This design was run with a modified .lib file in place of the original IHP SG13G2 PDK's. Gate delays, capacitances and power were changed (see the excerpt below), so these are not the results of the original IHP SG13G2. The PDK's .lef, .gds and wire RC files are unchanged.

==> config.mk <==
export PLATFORM = ihp-sg13g2
export DESIGN_NAME = pipeline_hazard_ctrl
export DESIGN_NICKNAME = d
export VERILOG_FILES = /design/src/rtl/hazard_pkg.sv /design/src/rtl/load_use_detect.sv /design/src/rtl/pipeline_hazard_ctrl.sv
export SDC_FILE = /design/constraint.sdc
export NUM_CORES = 1
export LEC_CHECK = 0
export BUFFER_PORTS_ARGS = -buffer_cell sg13g2_buf_1
export CORE_MARGIN = 25
export CORE_UTILIZATION = 26
export CTS_CLUSTER_DIAMETER = 50
export CTS_CLUSTER_SIZE = 6
export DETAILED_ROUTE_END_ITERATION = 8
export LIB_FILES = /design/modified/sg13g2_stdcell_typ_1p20V_25C.lib
export SLEW_MARGIN = 40
export SYNTH_ARGS = -nofsm -noshare
export SYNTH_HDL_FRONTEND = slang
export SYNTH_HIERARCHICAL = 1
export SYNTH_SLANG_ARGS = --single-unit
export TNS_END_PERCENT = 100
==> constraint.sdc <==
create_clock -name clk -period 1.75 [get_ports clk]
set_input_delay 0.175 -clock clk [delete_from_list [all_inputs] [get_ports clk]]
set_output_delay 0.175 -clock clk [all_outputs]
set_load 0.01 [all_outputs]
==> src/rtl/hazard_pkg.sv <==
// Shared types and constants for the pipeline hazard controller.
package hazard_pkg;

  typedef enum logic [1:0] {
    RUN      = 2'd0,
    MD_WAIT  = 2'd1,
    MEM_WAIT = 2'd2
  } hz_state_e;

  typedef enum logic [1:0] {
    NONE     = 2'd0,
    LOAD_USE = 2'd1,
    MULDIV   = 2'd2,
    MEM      = 2'd3
  } stall_cause_e;

  localparam logic [4:0] REG_ZERO = 5'd0;

endpackage

==> src/rtl/load_use_detect.sv <==
// Combinational comparator: does the ID instruction read the register a load in EX is writing?
module load_use_detect
  import hazard_pkg::*;
(
  input  logic [4:0] id_rs1_addr,
  input  logic [4:0] id_rs2_addr,
  input  logic       id_use_rs1,
  input  logic       id_use_rs2,
  input  logic       ex_load,
  input  logic [4:0] ex_rd_addr,
  output logic       hit
);

  logic rs1_match;
  logic rs2_match;

  assign rs1_match = id_use_rs1 && (id_rs1_addr == ex_rd_addr);
  assign rs2_match = id_use_rs2 && (id_rs2_addr == ex_rd_addr);

  // x0 is hardwired to zero, so a load targeting it never creates a dependency.
  assign hit = ex_load && (ex_rd_addr != REG_ZERO) && (rs1_match || rs2_match);

endmodule

==> src/rtl/pipeline_hazard_ctrl.sv <==
// Stall/flush sequencer for the 5-stage pipeline: priority encoder, wait-state FSM and stall counter.
module pipeline_hazard_ctrl
  import hazard_pkg::*;
#(
  parameter int CNT_W = 32
) (
  input  logic             clk,
  input  logic             rst_n,
  input  logic [4:0]       id_rs1_addr,
  input  logic [4:0]       id_rs2_addr,
  input  logic             id_use_rs1,
  input  logic             id_use_rs2,
  input  logic             ex_load,
  input  logic [4:0]       ex_rd_addr,
  input  logic             ex_redirect,
  input  logic             ex_md_start,
  input  logic             md_done,
  input  logic             mem_req,
  input  logic             mem_ready,
  output logic             stall_if,
  output logic             stall_id,
  output logic             stall_ex,
  output logic             stall_mem,
  output logic             flush_id,
  output logic             flush_ex,
  output logic             flush_wb,
  output logic [1:0]       stall_cause,
  output logic [CNT_W-1:0] stall_cycles
);

  localparam logic [CNT_W-1:0] CNT_ONE = CNT_W'(1);

  hz_state_e    state, state_next;
  logic         md_pend, md_pend_next;
  logic         lu_hit;
  logic         mem_wait;
  logic         run_eval;
  logic         s_if, s_id, s_ex, s_mem;
  logic         f_id, f_ex, f_wb;
  stall_cause_e cause;

  load_use_detect u_load_use_detect (
    .id_rs1_addr (id_rs1_addr),
    .id_rs2_addr (id_rs2_addr),
    .id_use_rs1  (id_use_rs1),
    .id_use_rs2  (id_use_rs2),
    .ex_load     (ex_load),
    .ex_rd_addr  (ex_rd_addr),
    .hit         (lu_hit)
  );

  assign mem_wait = (mem_req && !mem_ready) || ((state == MEM_WAIT) && !mem_ready);
  // The mem-wait release cycle re-evaluates the held EX instruction as if in RUN,
  // unless a MUL/DIV op is still outstanding underneath it.
  assign run_eval = (state == RUN) || ((state == MEM_WAIT) && !md_pend);

  always_ff @(posedge clk or negedge rst_n) begin
    if (!rst_n) begin
      state        <= RUN;
      md_pend      <= 1'b0;
      stall_cycles <= '0;
    end else begin
      state   <= state_next;
      md_pend <= md_pend_next;
      if (stall_if) stall_cycles <= stall_cycles + CNT_ONE;
    end
  end

  always_comb begin
    state_next   = RUN;
    md_pend_next = 1'b0;
    s_if         = 1'b0;
    s_id         = 1'b0;
    s_ex         = 1'b0;
    s_mem        = 1'b0;
    f_id         = 1'b0;
    f_ex         = 1'b0;
    f_wb         = 1'b0;
    cause        = NONE;
    if (mem_wait) begin
      {s_if, s_id, s_ex, s_mem, f_wb} = 5'b11111;
      cause        = MEM;
      state_next   = MEM_WAIT;
      md_pend_next = ((state == MD_WAIT) || md_pend) && !md_done;
    end else if ((state == MEM_WAIT) && md_pend) begin
      state_next = md_done ? RUN : MD_WAIT;
    end else if (((state == MD_WAIT) && !md_done) || (run_eval && ex_md_start && !md_done)) begin
      {s_if, s_id, s_ex} = 3'b111;
      cause      = MULDIV;
      state_next = MD_WAIT;
    end else if (run_eval && ex_redirect) begin
      // Wrong-path ID instruction is squashed, so load-use is deliberately not considered.
      f_id = 1'b1;
      f_ex = 1'b1;
    end else if (run_eval && lu_hit) begin
      s_if  = 1'b1;
      s_id  = 1'b1;
      f_ex  = 1'b1;
      cause = LOAD_USE;
    end
  end

  // Outputs are forced quiet for as long as reset is held, independent of inputs.
  assign stall_if    = rst_n && s_if;
  assign stall_id    = rst_n && s_id;
  assign stall_ex    = rst_n && s_ex;
  assign stall_mem   = rst_n && s_mem;
  assign flush_id    = rst_n && f_id;
  assign flush_ex    = rst_n && f_ex;
  assign flush_wb    = rst_n && f_wb;
  assign stall_cause = rst_n ? cause : NONE;

endmodule

==> ihp-sg13g2_excerpts/config.mk <==
# Some lines of ihp-sg13g2/config.mk
# A value set with ?= is a default, which the design's own settings replace.
export DONT_USE_CELLS += \
sg13g2_lgcp_1 \
sg13g2_sighold \
sg13g2_slgcp_1 \
sg13g2_dfrbp_2
export MIN_ROUTING_LAYER    ?= Metal2
export MAX_ROUTING_LAYER    ?= Metal5
==> ihp-sg13g2_excerpts/tech.lef <==
# Some lines of ihp-sg13g2/lef/sg13g2_tech.lef
LAYER Metal2
  TYPE ROUTING ;
  DIRECTION VERTICAL ;
  PITCH 0.48 ;
  WIDTH 0.20 ;
END Metal2
LAYER Metal3
  TYPE ROUTING ;
  DIRECTION HORIZONTAL ;
  PITCH 0.42 ;
  WIDTH 0.20 ;
END Metal3
LAYER Metal4
  TYPE ROUTING ;
  DIRECTION VERTICAL ;
  PITCH 0.48 ;
  WIDTH 0.20 ;
END Metal4
LAYER Metal5
  TYPE ROUTING ;
  DIRECTION HORIZONTAL ;
  PITCH 0.42 ;
  WIDTH 0.20 ;
END Metal5
# Some lines of ihp-sg13g2/lef/sg13g2_stdcell.lef
SITE CoreSite
  CLASS CORE ;
  SIZE 0.48 BY 3.78 ;
END CoreSite
==> ihp-sg13g2_excerpts/setRC.tcl <==
# Some lines of ihp-sg13g2/setRC.tcl
# Resistance in kohm and capacitance in pF, per um of wire. Final timing uses extracted values instead.
set_layer_rc -layer Metal2 -resistance 2.53519E-03 -capacitance 1.69121E-04
set_layer_rc -layer Metal3 -resistance 1.54329E-03 -capacitance 1.82832E-04
set_layer_rc -layer Metal4 -resistance 6.31424E-04 -capacitance 1.66454E-04
set_layer_rc -layer Metal5 -resistance 6.84051E-04 -capacitance 8.57431E-05
set_wire_rc -signal -resistance 2.07259E-03 -capacitance 1.73072E-04
set_wire_rc -clock -resistance 2.48603E-03 -capacitance 1.44812E-04
==> ihp-sg13g2_excerpts/modified/cells.lib <==
/* modified .lib: these are not the original PDK's values */
/* An excerpt, not the whole library; the values are the modified ones that the flow read. It holds,
   for a selection of cell families, the type with the most instances after synthesis of the first
   run. Some cells of the worst setup path after layout of the first run are included. Delay tables
   are given for some arcs of that path, cut to the rows and columns near its slews and loads. Where
   several tables fit an arc's edges, the slowest sets its delay; tables that set no delay on this
   path are left out. Further tables are examples, with their first few index points only.
   Everything else is left out. */
/* /design/modified/sg13g2_stdcell_typ_1p20V_25C.lib (modified) */
library (sg13g2_stdcell_typ_1p20V_25C) {
  delay_model : table_lookup;
  capacitive_load_unit (1,pf);
  leakage_power_unit : "1pW";
  time_unit : "1ns";
  voltage_unit : "1V";
  nom_voltage : 1.2;
  power_lut_template (POWER_7x7ds1) {
    variable_1 : input_transition_time;
    variable_2 : total_output_net_capacitance;
  }
  lu_table_template (TIMING_DELAY_7x7ds1) {
    variable_1 : input_net_transition;
    variable_2 : total_output_net_capacitance;
  }
  power_lut_template (passive_POWER_7x1ds1) {
    variable_1 : input_transition_time;
  }
  cell (sg13g2_a21oi_1) {
    area : 9.072;
    cell_leakage_power : 129.359;
    pin (Y) {
      direction : "output";
      function : "!((A1*A2)+B1)";
      timing () {
        related_pin : "A2";
        timing_sense : negative_unate;
        timing_type : combinational;
        cell_rise (TIMING_DELAY_7x7ds1) {
          index_1 ("0.0186, 0.0966");
          index_2 ("0.001, 0.0234");
          values ( \
            "0.0368135, 0.124922", \
            "0.0556934, 0.147157" \
          );
        }
      }
    }
    pin (A1) {
      direction : "input";
      capacitance : 0.0039181;
      rise_capacitance : 0.0038817;
      fall_capacitance : 0.0039545;
    }
    pin (A2) {
      direction : "input";
      capacitance : 0.00396434;
      rise_capacitance : 0.00402457;
      fall_capacitance : 0.00390411;
    }
    pin (B1) {
      direction : "input";
      capacitance : 0.00374178;
      rise_capacitance : 0.00383344;
      fall_capacitance : 0.00365013;
    }
  }
  cell (sg13g2_and2_1) {
    area : 9.072;
    cell_leakage_power : 123.849;
    pin (X) {
      direction : "output";
      function : "(A*B)";
    }
    pin (A) {
      direction : "input";
      capacitance : 0.00383927;
      rise_capacitance : 0.003842;
      fall_capacitance : 0.00383652;
    }
    pin (B) {
      direction : "input";
      capacitance : 0.00382954;
      rise_capacitance : 0.00391014;
      fall_capacitance : 0.00374894;
    }
  }
  cell (sg13g2_and3_1) {
    area : 12.7008;
    pin (X) {
      direction : "output";
      function : "(A*B*C)";
      timing () {
        related_pin : "B";
        timing_sense : positive_unate;
        timing_type : combinational;
        cell_fall (TIMING_DELAY_7x7ds1) {
          index_1 ("0.0966, 0.174");
          index_2 ("0.0234, 0.039, 0.0648, 0.108");
          values ( \
            "0.13701, 0.167002, 0.216025, 0.297765", \
            "0.159085, 0.189126, 0.238282, 0.319894" \
          );
        }
      }
    }
    pin (A) {
      direction : "input";
      capacitance : 0.00382894;
      rise_capacitance : 0.00381819;
      fall_capacitance : 0.00383967;
    }
    pin (B) {
      direction : "input";
      capacitance : 0.00379676;
      rise_capacitance : 0.00386036;
      fall_capacitance : 0.00373316;
    }
    pin (C) {
      direction : "input";
      capacitance : 0.00380894;
      rise_capacitance : 0.00389068;
      fall_capacitance : 0.00372721;
    }
  }
  cell (sg13g2_buf_1) {
    area : 7.2576;
    cell_leakage_power : 130.174;
    pin (X) {
      direction : "output";
      function : "A";
      timing () {
        related_pin : "A";
        timing_sense : positive_unate;
        timing_type : combinational;
        cell_rise (TIMING_DELAY_7x7ds1) {
          index_1 ("0.0186, 0.0966");
          index_2 ("0.001, 0.0234");
          values ( \
            "0.0492039, 0.114162", \
            "0.0821446, 0.147736" \
          );
        }
      }
    }
    pin (A) {
      direction : "input";
      capacitance : 0.00262553;
      rise_capacitance : 0.00265957;
      fall_capacitance : 0.0025915;
    }
  }
  cell (sg13g2_dfrbpq_1) {
    area : 48.9888;
    cell_leakage_power : 418.623;
    pin (Q) {
      direction : "output";
      function : "IQ";
      timing () {
        related_pin : "CLK";
        timing_sense : non_unate;
        timing_type : rising_edge;
        cell_rise (TIMING_DELAY_7x7ds1) {
          index_1 ("0.0186, 0.0966");
          index_2 ("0.001, 0.0234, 0.039");
          values ( \
            "0.10004, 0.141796, 0.169518", \
            "0.124085, 0.166209, 0.194006" \
          );
        }
      }
    }
    pin (CLK) {
      direction : "input";
      capacitance : 0.00379446;
      rise_capacitance : 0.00406801;
      fall_capacitance : 0.00347532;
      internal_power () {
        rise_power (passive_POWER_7x1ds1) {
          index_1 ("0.0186, 0.0966");
          values ( \
            "0.0145818, 0.0140719" \
          );
        }
      }
    }
    pin (D) {
      direction : "input";
      capacitance : 0.00194488;
      rise_capacitance : 0.00193106;
      fall_capacitance : 0.00195872;
    }
    pin (RESET_B) {
      direction : "input";
      capacitance : 0.00696872;
      rise_capacitance : 0.00698233;
      fall_capacitance : 0.00695738;
    }
    ff (IQ,IQN) {
      clear : "RESET_B'";
      clocked_on : "CLK";
      next_state : "D";
    }
  }
  cell (sg13g2_inv_1) {
    area : 5.4432;
    cell_leakage_power : 74.3438;
    pin (Y) {
      direction : "output";
      function : "!(A)";
    }
    pin (A) {
      direction : "input";
      capacitance : 0.00324022;
      rise_capacitance : 0.0032987;
      fall_capacitance : 0.00318175;
    }
  }
  cell (sg13g2_inv_8) {
    area : 18.144;
    pin (Y) {
      direction : "output";
      function : "!(A)";
      timing () {
        related_pin : "A";
        timing_sense : negative_unate;
        timing_type : combinational;
        cell_rise (TIMING_DELAY_7x7ds1) {
          index_1 ("0.0966, 0.174");
          index_2 ("0.001, 0.1872");
          values ( \
            "0.0312516, 0.132096", \
            "0.0380674, 0.16709" \
          );
        }
      }
    }
    pin (A) {
      direction : "input";
      capacitance : 0.0253693;
      rise_capacitance : 0.0258229;
      fall_capacitance : 0.0249157;
    }
  }
  cell (sg13g2_nand3_1) {
    area : 9.072;
    cell_leakage_power : 91.544;
    pin (Y) {
      direction : "output";
      function : "!(A*B*C)";
      internal_power () {
        related_pin : "C";
        rise_power (POWER_7x7ds1) {
          index_1 ("0.0186, 0.0966, 0.174");
          index_2 ("0.001, 0.0234, 0.039");
          values ( \
            "0.00349256, 0.00351025, 0.00345143", \
            "0.00317727, 0.00335181, 0.0033432", \
            "0.0032662, 0.00326805, 0.00331526" \
          );
        }
      }
    }
    pin (A) {
      direction : "input";
      capacitance : 0.00417567;
      rise_capacitance : 0.00422782;
      fall_capacitance : 0.00412351;
    }
    pin (B) {
      direction : "input";
      capacitance : 0.00436376;
      rise_capacitance : 0.00451662;
      fall_capacitance : 0.0042109;
    }
    pin (C) {
      direction : "input";
      capacitance : 0.0043198;
      rise_capacitance : 0.00449536;
      fall_capacitance : 0.00414423;
    }
  }
  cell (sg13g2_nand4_1) {
    area : 10.8864;
    pin (Y) {
      direction : "output";
      function : "!(A*B*C*D)";
      timing () {
        related_pin : "D";
        timing_sense : negative_unate;
        timing_type : combinational;
        cell_fall (TIMING_DELAY_7x7ds1) {
          index_1 ("0.0186, 0.0966");
          index_2 ("0.001, 0.0234");
          values ( \
            "0.0862746, 0.271326", \
            "0.113146, 0.301584" \
          );
        }
      }
    }
    pin (A) {
      direction : "input";
      capacitance : 0.00416299;
      rise_capacitance : 0.00420858;
      fall_capacitance : 0.00411739;
    }
    pin (B) {
      direction : "input";
      capacitance : 0.00436499;
      rise_capacitance : 0.00450512;
      fall_capacitance : 0.00422485;
    }
    pin (C) {
      direction : "input";
      capacitance : 0.00439215;
      rise_capacitance : 0.00455071;
      fall_capacitance : 0.00423359;
    }
    pin (D) {
      direction : "input";
      capacitance : 0.00434904;
      rise_capacitance : 0.00452584;
      fall_capacitance : 0.00417226;
    }
  }
  cell (sg13g2_nor2b_1) {
    area : 9.072;
    pin (Y) {
      direction : "output";
      function : "!(A+!B_N)";
      timing () {
        related_pin : "B_N";
        timing_sense : positive_unate;
        timing_type : combinational;
        cell_rise (TIMING_DELAY_7x7ds1) {
          index_1 ("0.0186, 0.0966");
          index_2 ("0.001, 0.0234, 0.039");
          values ( \
            "0.0445722, 0.125983, 0.181656", \
            "0.065366, 0.146931, 0.202775" \
          );
        }
      }
    }
    pin (A) {
      direction : "input";
      capacitance : 0.00347894;
      rise_capacitance : 0.00356688;
      fall_capacitance : 0.003391;
    }
    pin (B_N) {
      direction : "input";
      capacitance : 0.00269646;
      rise_capacitance : 0.00273239;
      fall_capacitance : 0.00266053;
    }
  }
  cell (sg13g2_nor3_1) {
    area : 9.072;
    cell_leakage_power : 63.7063;
    pin (Y) {
      direction : "output";
      function : "!(A+B+C)";
    }
    pin (A) {
      direction : "input";
      capacitance : 0.00358307;
      rise_capacitance : 0.00353445;
      fall_capacitance : 0.00363167;
    }
    pin (B) {
      direction : "input";
      capacitance : 0.00359649;
      rise_capacitance : 0.00358505;
      fall_capacitance : 0.00360794;
    }
    pin (C) {
      direction : "input";
      capacitance : 0.00344952;
      rise_capacitance : 0.00354165;
      fall_capacitance : 0.00335739;
    }
  }
  cell (sg13g2_o21ai_1) {
    area : 9.072;
    cell_leakage_power : 110.177;
    pin (Y) {
      direction : "output";
      function : "!((A1+A2)*B1)";
      timing () {
        related_pin : "A1";
        timing_sense : negative_unate;
        timing_type : combinational;
        cell_rise (TIMING_DELAY_7x7ds1) {
          index_1 ("0.0186, 0.0966, 0.174");
          index_2 ("0.001, 0.0234");
          values ( \
            "0.051468, 0.172193", \
            "0.0734182, 0.197145", \
            "0.0876907, 0.218499" \
          );
        }
      }
    }
    pin (A1) {
      direction : "input";
      capacitance : 0.00515847;
      rise_capacitance : 0.0053002;
      fall_capacitance : 0.00501675;
    }
    pin (A2) {
      direction : "input";
      capacitance : 0.00511112;
      rise_capacitance : 0.00539714;
      fall_capacitance : 0.0048251;
    }
    pin (B1) {
      direction : "input";
      capacitance : 0.00491073;
      rise_capacitance : 0.00504842;
      fall_capacitance : 0.00477305;
    }
  }
  cell (sg13g2_or2_1) {
    area : 9.072;
    cell_leakage_power : 111.448;
    pin (X) {
      direction : "output";
      function : "(A+B)";
      timing () {
        related_pin : "A";
        timing_sense : positive_unate;
        timing_type : combinational;
        cell_rise (TIMING_DELAY_7x7ds1) {
          index_1 ("0.0186, 0.0966");
          index_2 ("0.001, 0.0234");
          values ( \
            "0.0580577, 0.126011", \
            "0.0963363, 0.164829" \
          );
        }
      }
    }
    pin (A) {
      direction : "input";
      capacitance : 0.00357969;
      rise_capacitance : 0.00356599;
      fall_capacitance : 0.00359338;
    }
    pin (B) {
      direction : "input";
      capacitance : 0.00333082;
      rise_capacitance : 0.00340599;
      fall_capacitance : 0.00325564;
    }
  }
  cell (sg13g2_xnor2_1) {
    area : 14.5152;
    cell_leakage_power : 183.081;
    pin (Y) {
      direction : "output";
      function : "!(A^B)";
      internal_power () {
        related_pin : "B";
        rise_power (POWER_7x7ds1) {
          index_1 ("0.0186, 0.0966, 0.174");
          index_2 ("0.001, 0.0234, 0.039");
          values ( \
            "0.0120911, 0.0120408, 0.0117665", \
            "0.0115786, 0.0118182, 0.01176", \
            "0.011587, 0.0118394, 0.0117558" \
          );
        }
      }
    }
    pin (A) {
      direction : "input";
      capacitance : 0.00725211;
      rise_capacitance : 0.00729492;
      fall_capacitance : 0.00720929;
    }
    pin (B) {
      direction : "input";
      capacitance : 0.00656392;
      rise_capacitance : 0.0065914;
      fall_capacitance : 0.00653644;
    }
  }
  cell (sg13g2_xor2_1) {
    area : 14.5152;
    pin (X) {
      direction : "output";
      function : "(A^B)";
      timing () {
        related_pin : "A";
        timing_sense : positive_unate;
        timing_type : combinational;
        when : "!B";
        cell_fall (TIMING_DELAY_7x7ds1) {
          index_1 ("0.0186, 0.0966");
          index_2 ("0.001, 0.0234, 0.039");
          values ( \
            "0.0920397, 0.156649, 0.193834", \
            "0.122411, 0.188085, 0.225455" \
          );
        }
      }
    }
    pin (A) {
      direction : "input";
      capacitance : 0.0074114;
      rise_capacitance : 0.00749961;
      fall_capacitance : 0.00732318;
    }
    pin (B) {
      direction : "input";
      capacitance : 0.00662494;
      rise_capacitance : 0.00672963;
      fall_capacitance : 0.00652024;
    }
  }
}
The following results are with the modified .lib, not the original.
# Yosys cells after proc, flatten, opt, wreduce, memory -nomap -nowiden
# Cells that the tools add are included.
dict set report totals {
  register_bits 35
  out_inout_bits 41
  elab_cells 65
}
dict set report op_classes {
  n_addsub 1
  n_eq_ne 4
  muxes 28
  reduce_logical 29
}
# operator n
set ops {}
lappend ops {{32-bit by 1-bit adder with 32-bit output, second input constant} 1}
lappend ops {{1-bit two-way mux} 23}
lappend ops {{1-bit logical AND} 19}
lappend ops {{5-bit equality test} 2}
lappend ops {{2-bit two-way mux} 5}
lappend ops {{1-bit logical OR} 5}
lappend ops {{5-bit nonzero test} 1}
lappend ops {{1-bit logical NOT} 3}
lappend ops {{2-bit by 1-bit equality test with 1-bit output, second input constant} 1}
lappend ops {{2-bit equality test, second input constant} 1}
lappend ops {{2-bit logical NOT} 1}

# Longest topological paths before layout
# Gate-level depths: netlist of the first run.
dict set report depth {
  word_depth 11
  ltp_mapped 12
}

# Cells and area by module
# Netlist of the first run, hierarchy kept.
# mod n_inst cells_each area_per_inst_um2 seq_area_each_um2
set by_module_without_submodules {}
lappend by_module_without_submodules {pipeline_hazard_ctrl 1 180 3273.2 1714.6}
lappend by_module_without_submodules {load_use_detect 1 17 241.3 0.0}

# Worst setup path before layout of the first run
# Ideal clock, no wire load.
dict set report synth_path {
  kind {input-to-reg}
  start {in ex_rd_addr[1]}
  end {reg stall_cycles[30]}
  setup_ps 80
  arrival_ps 1273
  setup_slack_ps 396
  path_stages 11
  n_path_buf 2
  path_cell_list {xor2_1 > nor4_2 > nand3_1 > a21oi_1 > nor2b_1 > nand4_1 > and3_1 > buf_4 > buf_4 > nor4_1 > xor2_1}
}
dict set report synth_via {
  elab_chain_len 11
  word_cells_on_any_way 15
  classes_between {eq/ne: 2; mux: 5; reduce/logical: 8}
}
# element line_no
set synth_lines {}
lappend synth_lines {{start, declared} pipeline_hazard_ctrl.sv:14} ;# input logic [4:0] ex_rd_addr,
lappend synth_lines {{5-bit equality test, on equally long branches} {load_use_detect.sv:17, load_use_detect.sv:18}}
lappend synth_lines {{1-bit logical AND, on equally long branches} {load_use_detect.sv:17, load_use_detect.sv:18}}
lappend synth_lines {{1-bit logical OR} load_use_detect.sv:21} ;# assign hit = ex_load && (ex_rd_addr != REG_ZERO) && (rs1_match || rs2_match);
lappend synth_lines {{1-bit logical AND *} load_use_detect.sv:21}
lappend synth_lines {{via lu_hit} pipeline_hazard_ctrl.sv:35} ;# logic lu_hit;
lappend synth_lines {{1-bit logical AND *} pipeline_hazard_ctrl.sv:95} ;# end else if (run_eval && lu_hit) begin
lappend synth_lines {{1-bit two-way mux *} pipeline_hazard_ctrl.sv:95}
lappend synth_lines {{1-bit two-way mux *} pipeline_hazard_ctrl.sv:91} ;# end else if (run_eval && ex_redirect) begin
lappend synth_lines {{1-bit two-way mux *} pipeline_hazard_ctrl.sv:87} ;# end else if (((state == MD_WAIT) && !md_done) || (run_eval && ex_md_start && !md_done)) begin
lappend synth_lines {{1-bit two-way mux *} pipeline_hazard_ctrl.sv:85} ;# end else if ((state == MEM_WAIT) && md_pend) begin
lappend synth_lines {{1-bit two-way mux *} pipeline_hazard_ctrl.sv:80} ;# if (mem_wait) begin
lappend synth_lines {{1-bit logical AND *} pipeline_hazard_ctrl.sv:104} ;# assign stall_if = rst_n && s_if;
lappend synth_lines {{end signal, assigned} pipeline_hazard_ctrl.sv:65} ;# if (stall_if) stall_cycles <= stall_cycles + CNT_ONE;
lappend synth_lines {{end, declared} pipeline_hazard_ctrl.sv:28} ;# output logic [CNT_W-1:0] stall_cycles
# Mark *: on every way through the listed nets, which the timed path passes. The rest lies on a longest branch.
# A chain may end at the register's enable or synchronous reset.

# Worst setup path after layout of the first run
dict set report layout_path {
  start {in ex_rd_addr[1]}
  end {out stall_if}
}
dict set report layout_via {
  elab_chain_len 11
  word_cells_on_any_way 15
  classes_between {eq/ne: 2; mux: 5; reduce/logical: 8}
}
# element line_no
set layout_lines {}
lappend layout_lines {{5-bit equality test, on equally long branches} {load_use_detect.sv:17, load_use_detect.sv:18}}
lappend layout_lines {{1-bit logical AND, on equally long branches} {load_use_detect.sv:17, load_use_detect.sv:18}}
lappend layout_lines {{1-bit logical OR} load_use_detect.sv:21}
lappend layout_lines {{1-bit logical AND *} load_use_detect.sv:21}
lappend layout_lines {{via lu_hit} pipeline_hazard_ctrl.sv:35}
lappend layout_lines {{1-bit logical AND *} pipeline_hazard_ctrl.sv:95}
lappend layout_lines {{1-bit two-way mux *} pipeline_hazard_ctrl.sv:95}
lappend layout_lines {{1-bit two-way mux *} pipeline_hazard_ctrl.sv:91}
lappend layout_lines {{1-bit two-way mux *} pipeline_hazard_ctrl.sv:87}
lappend layout_lines {{1-bit two-way mux *} pipeline_hazard_ctrl.sv:85}
lappend layout_lines {{1-bit two-way mux *} pipeline_hazard_ctrl.sv:80}
lappend layout_lines {{1-bit logical AND *} pipeline_hazard_ctrl.sv:104}
lappend layout_lines {{end, declared} pipeline_hazard_ctrl.sv:20} ;# output logic stall_if,
# Marks and branches as above.

# Use of the excerpt's cells after synthesis of the first run
# cell_type n area_um2
set synth_cell_usage {}
lappend synth_cell_usage {dfrbpq_1 35 1714.6}
lappend synth_cell_usage {xnor2_1 22 319.3}
lappend synth_cell_usage {xor2_1 20 290.3}
lappend synth_cell_usage {nand3_1 20 181.4}
lappend synth_cell_usage {nand4_1 16 174.2}
lappend synth_cell_usage {nor3_1 9 81.6}
lappend synth_cell_usage {and2_1 7 63.5}
lappend synth_cell_usage {inv_1 7 38.1}
lappend synth_cell_usage {buf_1 5 36.3}
lappend synth_cell_usage {and3_1 4 50.8}
lappend synth_cell_usage {a21oi_1 4 36.3}
lappend synth_cell_usage {nor2b_1 3 27.2}
lappend synth_cell_usage {o21ai_1 3 27.2}
lappend synth_cell_usage {or2_1 3 27.2}
lappend synth_cell_usage {inv_8 1 18.1}
lappend synth_cell_usage {{types not in the excerpt (11)} 38 428.2}
lappend synth_cell_usage {{all cells} 197 3514.5}

# Slew, load and delay along the final worst setup path of the first run
# Loads are pin plus wire capacitance. Wire resistance can move a delay away from a plain table lookup.
dict set report layout_path_start {
  kind {input-to-output}
  port_arrival_ns 0.1750
}
# cell_type arc edges input_wire_delay_ns in_slew_ns output_load_pF arc_delay_ns
set layout_path_arcs {}
lappend layout_path_arcs {buf_1 {A -> X} {fall -> fall} 0.0000 0.0001 0.0220 0.0953}
lappend layout_path_arcs {xor2_1 {A -> X} {fall -> fall} 0.0002 0.0751 0.0085 0.1360}
lappend layout_path_arcs {nor4_2 {A -> Y} {fall -> rise} 0.0001 0.0767 0.0055 0.0976}
lappend layout_path_arcs {nand3_1 {B -> Y} {rise -> fall} 0.0000 0.0692 0.0047 0.0973}
lappend layout_path_arcs {a21oi_1 {A2 -> Y} {fall -> rise} 0.0000 0.0690 0.0073 0.0744}
lappend layout_path_arcs {nor2b_1 {B_N -> Y} {rise -> rise} 0.0001 0.0584 0.0055 0.0717}
lappend layout_path_arcs {nand4_1 {D -> Y} {rise -> fall} 0.0001 0.0412 0.0092 0.1624}
lappend layout_path_arcs {and3_1 {B -> X} {fall -> fall} 0.0001 0.1515 0.0543 0.2111}
lappend layout_path_arcs {inv_8 {A -> Y} {fall -> rise} 0.0009 0.1479 0.0551 0.0698}
lappend layout_path_arcs {buf_8 {A -> X} {rise -> rise} 0.0017 0.0573 0.0404 0.0891}
lappend layout_path_arcs {buf_1 {A -> X} {rise -> rise} 0.0005 0.0335 0.0129 0.0900}
dict set report layout_capture {
  arrival_ns 1.3736
  required_ns 1.5750
  setup_slack_ns 0.2014
}

The following results are with the modified .lib, not the original.
==> flow_summary.json, run 1 <==
{
  "finClkSkew_ns": 0.007412,
  "ff_latch_area_sq_um": 1715,
  "worst_setup_path_end_kind": "output pin",
  "cellPowerDensity_nw_per_um2": 617.9,
  "busiest_layer": "Metal2",
  "slew_headroom_pct": 89.04,
  "holdWs_ns": 0.07471,
  "syn-instance-count": 197,
  "placed_area_sq_um": 4010,
  "p_leak_uw": 0.5834,
  "drv_slew": 0,
  "cts_resized": 0,
  "ir_drop_v": 0.004520,
  "setup_ws_ns": 0.2015,
  "r2r_slack_ns": 0.43,
  "tightest_slew_ns": 0.2747,
  "htree_levels": 3,
  "dp_cells": 268,
  "ys_seq_area_share_pct": 48.79,
  "grtUsagemetal2_pct": 9.456,
  "drv_fanout": 0,
  "diodes": 0,
  "drc_errors": 0,
  "multi_input_area_sq_um": 1640,
  "synth.cell_area_sq_um": 3514,
  "nFillCells": 881,
  "drt_iter0_markers": 73,
  "fmax_ghz": 0.6458,
  "gp_congestion": 0.5836,
  "use_metal3_pct": 6.180,
  "stdcell_count": 282,
  "clock_latency_ns": 0.23,
  "taps": 0,
  "io_buffers": 65,
  "cp.required_ns": 1.57,
  "ant_nets": 0,
  "metal4_usage_pct": 0,
  "synth_area_per_cell_sq_um": 17.84,
  "pre_cts_ws_ns": 0.02719,
  "overflow": 0,
  "hold_class": "in -> reg",
  "core_sq_um": 13120,
  "firstDrtPassIters": 4,
  "ys_types": 26,
  "stdcell_area_sq_um": 4213,
  "wl_per_cell_um": 27.20,
  "yosysWarnings": 4,
  "critPathMaxFanout": 8,
  "clk_pin_slew_ns": 0.04,
  "cts_made_buffers": 9,
  "period_share_pct": 88.49,
  "area_growth_pct": 19.88,
  "critPathLaunchType": "primary input",
  "clk_path_buf_depth": 2,
  "dp_hpwl_um": 6439,
  "synth-main-ff-cell": "dfrbpq_1",
  "totalWireLength_um": 7671,
  "totalNegativeSetupSlack_ns": 0,
  "die_x_um": 166.3,
  "crit_type": "in -> out",
  "cap_violations": 0,
  "synth-seq-cells": 35,
  "outcome": "completed",
  "rsz0062_at_grt": "no",
  "grt_max_degree": 9,
  "initial_utilization_pct": 26.79,
  "grtUsageTotal_pct": 3.822,
  "layout-drive-gt1-share_pct": 7.801,
  "setup_viol": 0,
  "synthTopCellsByArea": "dfrbpq_1 49%, xnor2_1 9.1%, xor2_1 8.3%, nand3_1 5.2%, nand4_1 5.0%",
  "layout_min_cycle_time_ns": 1.549,
  "root_buffer": "buf_4",
  "antenna_found_initial": 0,
  "via_per_inst": 5.918,
  "hold_violations": 0,
  "die_h_um": 166.3,
  "yosysTopAreaCell": "dfrbpq_1",
  "grt_pass1_vias": 1706,
  "crit_arrival_ns": 1.37,
  "num_vias": 1669,
  "synth_top_cell_area_share_pct": 48.79,
  "rows": 30,
  "syn-num-nets": 222,
  "die_area_sq_um": 27640,
  "grt_pass1_wl_um": 11810,
  "ctsHoldBuffers": 0,
  "tritoncts": "built",
  "nets": 304,
  "cts_sinks": 35,
  "ios": 66,
  "cts_setup_buffers": 0
}
-- metrics by stage --
step                      power (uW)  utilization (%)
after detailed placement        1996            30.57
after floorplan                 1859                -
final                           2603            32.12
after global routing            2685            32.12
after global placement          1994            30.57
after CTS                       2620            32.12
-- routing by layer --
layer,routed length [um],vias to the layer above
Metal1,-,881
Metal2,3938,763
Metal3,3585,25
Metal4,146,0
Metal5,0,-
-- worst max-delay path, stage by stage --
cell,delay [ns]
buf_1,0.10
xor2_1,0.14
nor4_2,0.10
nand3_1,0.10
a21oi_1,0.07
nor2b_1,0.07
nand4_1,0.16
and3_1,0.21
inv_8,0.07
buf_8,0.09
buf_1,0.09
-- power breakdown --
part | internal (uW) | total [uW] | switching, uW
sequential | 1570 | 1650 | 82.6
clock | 404 | 633 | 228
combinational | 146 | 323 | 176
total | 2120 | 2600 | 487
-- Yosys cell counts (2+ instances only) --
cell and instances:
nor4_1 7, nor2_1 5, and4_1 5, nand3_1 20, inv_1 7, nand2_1 11
buf_4 3, o21ai_1 3, and2_1 7, nor2b_1 3, xor2_1 20, buf_1 5
nor4_2 2, nand4_1 16, nor3_1 9, a21oi_1 4, and3_1 4, or2_1 3
dfrbpq_1 35, xnor2_1 22
-- final cells by class --
| type | instances | area share, % |
|---|---|---|
| clock buffers | 14 | 4.823 |
| multi-input cells | 145 | 38.93 |
| inverters | 8 | 1.335 |
| repair buffers | 80 | 14.21 |
| flip-flops and latches | 35 | 40.70 |
-- cells in the final DEF, fill, tap and decap left out --
master    Yosys  routed
or4_2         1       1
xor2_1       20      20
nor4_2        2       2
nor4_1        7       7
and4_2        1       1
nand3_1      20      20
nor2_2        1       1
and2_1        7       7
buf_8         1       1
nor2b_1       3       3
a21oi_1       4       4
buf_4         3      14
and4_1        5       5
buf_1         5      78
and3_1        4       4
nor2_1        5       5
inv_8         1       1
nand2_1      11      11
buf_2         0       1
or2_1         3       3
nor3_1        9       9
o21ai_1       3       3
nand4_1      16      16
xnor2_1      22      22
inv_1         7       7
nand2b_1      1       1
dfrbpq_1     35      35
-- sequential cells by signal (all words and copies together), names as in the netlist --
register	flops
stall_cycles	32
state	2
md_pend	1
-- final timing paths --
check	endpoint	from	cells past startpoint
worst max-delay path	stall_if	ex_rd_addr[1]	11
worst min-delay path	state[0]	md_done	2
worst max register to register	stall_cycles[17]	state[0]	7
worst min register to register	stall_cycles[31]	stall_cycles[31]	1
max in group asynchronous	stall_cycles[8]	rst_n	4
min in group asynchronous	stall_cycles[11]	rst_n	2
-- logic make-up (layout without fill, tap and decap cells) --
logic type,count (synthesis),in the layout,synth area share [%]
AND/OR/NAND/NOR,96,96,27.52
XOR/XNOR,42,42,17.35
flip-flops,35,35,48.79
buffers and inverters,17,102,4.543
AO/OA/AOI/OAI,7,7,1.807
Power figures use the tool's default switching activity.
==> inputs of run 2 (changes only) <==
--- a/config.mk
+++ b/config.mk
@@ -7,11 +7,12 @@
 export LEC_CHECK = 0
 export BUFFER_PORTS_ARGS = -buffer_cell sg13g2_buf_1
 export CORE_MARGIN = 25
-export CORE_UTILIZATION = 26
-export CTS_CLUSTER_DIAMETER = 50
+export CORE_UTILIZATION = 52
+export CTS_CLUSTER_DIAMETER = 200
 export CTS_CLUSTER_SIZE = 6
 export DETAILED_ROUTE_END_ITERATION = 8
 export LIB_FILES = /design/modified/sg13g2_stdcell_typ_1p20V_25C.lib
+export PLACE_DENSITY = 0.81
 export SLEW_MARGIN = 40
 export SYNTH_ARGS = -nofsm -noshare
 export SYNTH_HDL_FRONTEND = slang
The following results are with the modified .lib, not the original.
==> run 2 against run 1 <==
Against the previous run: clock power rose by 0.6%; first-iteration DRC count increased by 37%; routed wire length decreased by 2.6%; highest routed layer unchanged; die area is 37% lower; final cell count is 0.71% lower; non-clock buffer count is 2 lower; largest power group unchanged.
==> flow_summary.json, run 2 (synthesis gave the netlist of run 1 again) <==
{
  "crit_type": "in -> out",
  "cts_setup_buffers": 0,
  "rsz0062_at_grt": "no",
  "layout-drive-gt1-share_pct": 7.857,
  "ctsHoldBuffers": 0,
  "area_growth_pct": 19.05,
  "crit_arrival_ns": 1.39,
  "p_sw_share_pct": 18.87,
  "layout_min_cycle_time_ns": 1.564,
  "htree_levels": 3,
  "die_x_um": 132.2,
  "totalNegativeSetupSlack_ns": 0,
  "layout_commonest_cell": "buf_1",
  "stdcell_count": 280,
  "critPathMaxFanout": 8,
  "ios": 66,
  "r2r_slack_ns": 0.38,
  "outcome": "completed",
  "rows": 21,
  "p_int_uw": 2111,
  "largestRegisters": "stall_cycles: 32 flops, state: 2 flops, md_pend: 1 flops",
  "via_per_inst": 6.011,
  "largest_register": "stall_cycles",
  "cap_violations": 0,
  "period_share_pct": 89.38,
  "overflow": 0,
  "cp.required_ns": 1.57,
  "firstDrtPassIters": 4,
  "pre_cts_ws_ns": 0.07436,
  "fin_util_pct": 64.59,
  "io_buffers": 65,
  "largest_register_ffs": 32,
  "antenna_found_initial": 0,
  "clock_latency_ns": 0.23,
  "cts_sinks": 35,
  "fmax_ghz": 0.6393,
  "wl_per_cell_um": 26.68,
  "taps": 0,
  "clk_pin_slew_ns": 0.05,
  "gp_congestion": 0.5112,
  "diodes": 0,
  "drt_iter0_markers": 100,
  "finClkSkew_ns": 0.006020,
  "holdWs_ns": 0.07456,
  "nFillCells": 357,
  "clkPwrFrac_pct": 24.5,
  "tightest_slew_ns": 0.2866,
  "p_leak_uw": 0.1588,
  "tritoncts": "built",
  "netSwitchingPower_uw": 491.2,
  "grtUsageTotal_pct": 5.981,
  "cts_made_buffers": 9,
  "initial_utilization_pct": 54.26,
  "cts_resized": 0,
  "dp_cells": 266,
  "cellPowerDensity_nw_per_um2": 622.1,
  "combPwrFrac_pct": 12.1,
  "final_cell_mix": "76 x buf_1, 35 x dfrbpq_1, 22 x xnor2_1",
  "drc_errors": 0,
  "root_buffer": "buf_4",
  "grt_max_degree": 9,
  "ir_drop_v": 0.01163,
  "die_area_sq_um": 17480,
  "hold_class": "in -> reg",
  "p_seq_share_pct": 63.4,
  "drv_slew": 0,
  "clk_path_buf_depth": 2,
  "die_h_um": 132.2,
  "dp_hpwl_um": 6067,
  "worst_setup_path_end_kind": "output pin",
  "slew_headroom_pct": 88.57,
  "drv_fanout": 0,
  "core_sq_um": 6477,
  "ant_nets": 0,
  "totalWireLength_um": 7469,
  "num_vias": 1683,
  "setup_viol": 0,
  "hold_violations": 0,
  "critPathLaunchType": "primary input",
  "nets": 302,
  "grt_pass1_vias": 1664,
  "grt_pass1_wl_um": 11540,
  "setup_ws_ns": 0.1858
}
==> run 2: cell types whose count changed in the layout (fill, tap and decap cells not counted) <==
cell and delta:
buf_8 -1, buf_1 -2, buf_2 +1
==> run 2: layout make-up <==
class / instances / area [sq um] / area share, %
flip-flops and latches: 35 / 1715 / 40.98
multi-input cells: 145 / 1640 / 39.20
repair buffers: 78 / 569.7 / 13.62
clock buffers: 14 / 203.2 / 4.857
inverters: 8 / 56.25 / 1.344
==> run 2: per-layer routing <==
layer   track usage (%)  up-vias  routed length, um
Metal1                -      878                  -
Metal2            16.89      759               4207
Metal3            8.082       46               2953
Metal4                0        0                309
Metal5                0        -                  0
==> run 2: power groups by stage <==
stage / clock network, uW / logic (uW) / registers [uW]
finish: 637 / 315 / 1650
detailed placement: 0 / 321 / 1670
global route: 680 / 345 / 1660
floorplan: 0 / 191 / 1670
CTS: 641 / 322 / 1650
global placement: 0 / 316 / 1660
==> run 2: worst paths after layout <==
kind | cells past startpoint | end | from
hold reg to reg | 1 | stall_cycles[31] | stall_cycles[31]
setup reg to reg | 6 | stall_cycles[23] | stall_cycles[5]
setup / recovery | 11 | stall_id | ex_rd_addr[4]
hold / removal | 2 | state[0] | md_done
max in group asynchronous | 4 | stall_cycles[5] | rst_n
min in group asynchronous | 2 | stall_cycles[31] | rst_n
==> run 2: through the flow <==
stage | total power, uW | area [sq um]
after CTS | 2613 | 4184
after global routing | 2686 | 4184
after global placement | 1980 | 3981
after floorplan | 1859 | 3514
final | 2603 | 4184
after detailed placement | 1989 | 3981
==> run 2: critical path, stage by stage <==
cell     delay (ns)
buf_1          0.10
xor2_1         0.14
nor4_2         0.09
nand3_1        0.10
a21oi_1        0.08
nor2b_1        0.08
nand4_1        0.16
and3_1         0.17
inv_8          0.05
buf_2          0.13
buf_1          0.12
==> inputs of run 3 (changes only) <==
--- a/config.mk
+++ b/config.mk
@@ -7,15 +7,13 @@
 export LEC_CHECK = 0
 export BUFFER_PORTS_ARGS = -buffer_cell sg13g2_buf_1
 export CORE_MARGIN = 25
-export CORE_UTILIZATION = 52
+export CORE_UTILIZATION = 35
 export CTS_CLUSTER_DIAMETER = 200
 export CTS_CLUSTER_SIZE = 6
 export DETAILED_ROUTE_END_ITERATION = 8
 export LIB_FILES = /design/modified/sg13g2_stdcell_typ_1p20V_25C.lib
-export PLACE_DENSITY = 0.81
 export SLEW_MARGIN = 40
 export SYNTH_ARGS = -nofsm -noshare
 export SYNTH_HDL_FRONTEND = slang
-export SYNTH_HIERARCHICAL = 1
 export SYNTH_SLANG_ARGS = --single-unit
 export TNS_END_PERCENT = 100
The following results are with the modified .lib, not the original.
==> run 3 against run 2 <==
Against the previous run: clock power down 2%; synthesized cell count down 6.6%; via count down 12%; combinational power down 28%; non-clock buffer count unchanged; sequential cell count unchanged; core utilization down 21 points; clock skew down 0.0016 ns; sequential power down 2%; cell area down 3.6%; critical endpoint is now stall_cycles[29].
==> flow_summary.json, run 3 <==
{
  "cap_violations": 0,
  "diodes": 0,
  "yosysMostFrequentCell": "dfrbpq_1",
  "largestRegisters": "stall_cycles: 32 flops, state: 2 flops, md_pend: 1 flops",
  "clk_path_buf_depth": 2,
  "fin_util_pct": 43.82,
  "syn-num-nets": 209,
  "final_cell_mix": "78 x buf_1, 35 x dfrbpq_1, 23 x xnor2_1",
  "layout_min_cycle_time_ns": 1.346,
  "crit_arrival_ns": 1.49,
  "yosysWarnings": 1,
  "rows": 25,
  "p_seq_share_pct": 65.4,
  "tritoncts": "built",
  "drv_slew": 0,
  "synth-seq-cells": 35,
  "finClkSkew_ns": 0.004430,
  "synth-xor-area-share_pct": 18.06,
  "yosysTopAreaCell": "dfrbpq_1",
  "root_buffer": "buf_4",
  "grt_pass1_wl_um": 10340,
  "p_sw_share_pct": 16.12,
  "path_cells": "and4_1 > and4_1 > nand4_1 > or4_1 > buf_1 > a21oi_1 > xor2_1",
  "synthSimpleGateAreaFrac_pct": 21.87,
  "io_buffers": 65,
  "setup_viol": 0,
  "drv_fanout": 0,
  "clkPwrFrac_pct": 25.4,
  "hold_class": "in -> reg",
  "syn-instance-count": 184,
  "totalNegativeSetupSlack_ns": 0,
  "htree_levels": 3,
  "overflow": 0,
  "ir_drop_v": 0.003726,
  "drc_errors": 0,
  "ys_seq_area_share_pct": 50.78,
  "ctsHoldBuffers": 0,
  "crit_type": "reg -> reg",
  "synthTopCellsByArea": "dfrbpq_1 51%, xnor2_1 9.9%, xor2_1 8.2%, nand4_1 4.5%, a21oi_1 3.2%",
  "largest_register_ffs": 32,
  "totalWireLength_um": 6755,
  "synth-main-ff-cell": "dfrbpq_1",
  "dp_hpwl_um": 5666,
  "slowest_stage": "or4_1",
  "combPwrFrac_pct": 9.2,
  "nets": 289,
  "nFillCells": 574,
  "core_sq_um": 9208,
  "largest_register": "stall_cycles",
  "die_x_um": 148.2,
  "critPathMaxFanout": 8,
  "layout-drive-gt1-share_pct": 6.742,
  "p_int_uw": 2068,
  "fmax_ghz": 0.7431,
  "reg2reg_depth": 7,
  "taps": 0,
  "rsz0062_at_grt": "no",
  "synth.cell_area_sq_um": 3377,
  "crit_path_max_incr_delay_ns": 0.23,
  "period_share_pct": 76.90,
  "firstDrtPassIters": 4,
  "outcome": "completed",
  "route.metal3.wl_um": 2736,
  "netSwitchingPower_uw": 397.6,
  "layout_commonest_cell": "buf_1",
  "synthMuxAreaShare_pct": 0,
  "synth_common_cells": "35 x dfrbpq_1, 23 x xnor2_1, 19 x xor2_1",
  "worst_setup_path_end_kind": "register",
  "drt_iter0_markers": 56,
  "num_vias": 1477,
  "clock_latency_ns": 0.23,
  "cpMostUsedCell": "and4_1",
  "cts_made_buffers": 9,
  "wl_metal2_um": 3926,
  "cellPowerDensity_nw_per_um2": 611.1,
  "die_h_um": 148.2,
  "hold_path_depth": 2,
  "grt_pass1_vias": 1558,
  "synth_compound_area_share_pct": 5.050,
  "via_per_inst": 5.532,
  "gp_congestion": 0.4986,
  "cts_sinks": 35,
  "cts_setup_buffers": 0,
  "ys_types": 29,
  "hold_violations": 0,
  "slew_headroom_pct": 88.79,
  "ios": 66,
  "grt_max_degree": 9,
  "cts_resized": 0,
  "initial_utilization_pct": 36.67,
  "synth_comb_area_leader": "simple AND/OR/NAND/NOR gates",
  "wl_per_cell_um": 25.30,
  "grtUsageTotal_pct": 4.421,
  "clk_pin_slew_ns": 0.04,
  "antenna_found_initial": 0,
  "ant_nets": 0,
  "cp.required_ns": 1.90,
  "dr_wl_metal4_um": 92,
  "synth_top_cell_area_share_pct": 50.78,
  "p_leak_uw": 0.3449,
  "critPathLaunchType": "register",
  "area_growth_pct": 19.51,
  "synth_area_per_cell_sq_um": 18.35,
  "tightest_slew_ns": 0.2811,
  "die_area_sq_um": 21970,
  "holdWs_ns": 0.07628
}
## run 3: area by class of cell
cell class,count,area (sq um),area share [%]
sequential,35,1715,42.49
multi-input combinational,134,1519,37.63
timing repair buffer,78,566.1,14.03
clock buffer,14,203.2,5.036
inverter,6,32.66,0.8094
## run 3: final timing paths
path | slack [ns] | startpoint | end
max in group asynchronous | 0.69 | rst_n | stall_cycles[25]
min | 0.08 | md_done | state[0]
min in group asynchronous | 0.16 | rst_n | stall_cycles[7]
max reg2reg | 0.40 | stall_cycles[3] | stall_cycles[29]
min reg2reg | 0.20 | stall_cycles[31] | stall_cycles[31]
max | 0.40 | stall_cycles[3] | stall_cycles[29]
## run 3: kinds of logic (layout without fill, tap and decap cells)
| kind of cell | after synthesis | count (layout) |
|---|---|---|
| XOR/XNOR | 42 | 42 |
| AO/OA/AOI/OAI | 18 | 18 |
| flip-flops | 35 | 35 |
| AND/OR/NAND/NOR | 74 | 74 |
| buffers and inverters | 15 | 98 |
## run 3: routing by layer
metal | vias up | part of all wire, % | track usage [%]
Metal5 | - | 0 | 0
Metal4 | 0 | 1.4 | 0
Metal3 | 18 | 41 | 6.631
Metal2 | 630 | 58 | 11.64
Metal1 | 829 | - | -
## run 3: power groups by stage
stage | Sequential, uW | Clock, uW | Combinational, uW
floorplan | 1640 | 0 | 116
global placement | 1630 | 0 | 231
detailed placement | 1630 | 0 | 235
CTS | 1610 | 640 | 236
global route | 1620 | 670 | 253
finish | 1610 | 627 | 227
## run 3: worst max-delay path: cells and delay by family (launching register included)
family / cells / cell delay (ns)
xor+xnor: 1 / 0.12
compound gates: 1 / 0.08
simple gates: 4 / 0.72
flops: 1 / 0.17
buf+inv: 1 / 0.17
## run 3: metrics by stage
| step | cells | power, uW | cell area (sq um) | worst slack [ns] |
|---|---|---|---|---|
| after CTS | 267 | 2487 | 4035 | 0.3561 |
| after floorplan | 184 | 1752 | 3377 | 0.5789 |
| after global routing | 267 | 2543 | 4035 | 0.2671 |
| after detailed placement | 253 | 1865 | 3832 | 0.2126 |
| final | 267 | 2466 | 4035 | 0.4043 |
| after global placement | 253 | 1862 | 3832 | 0.2602 |
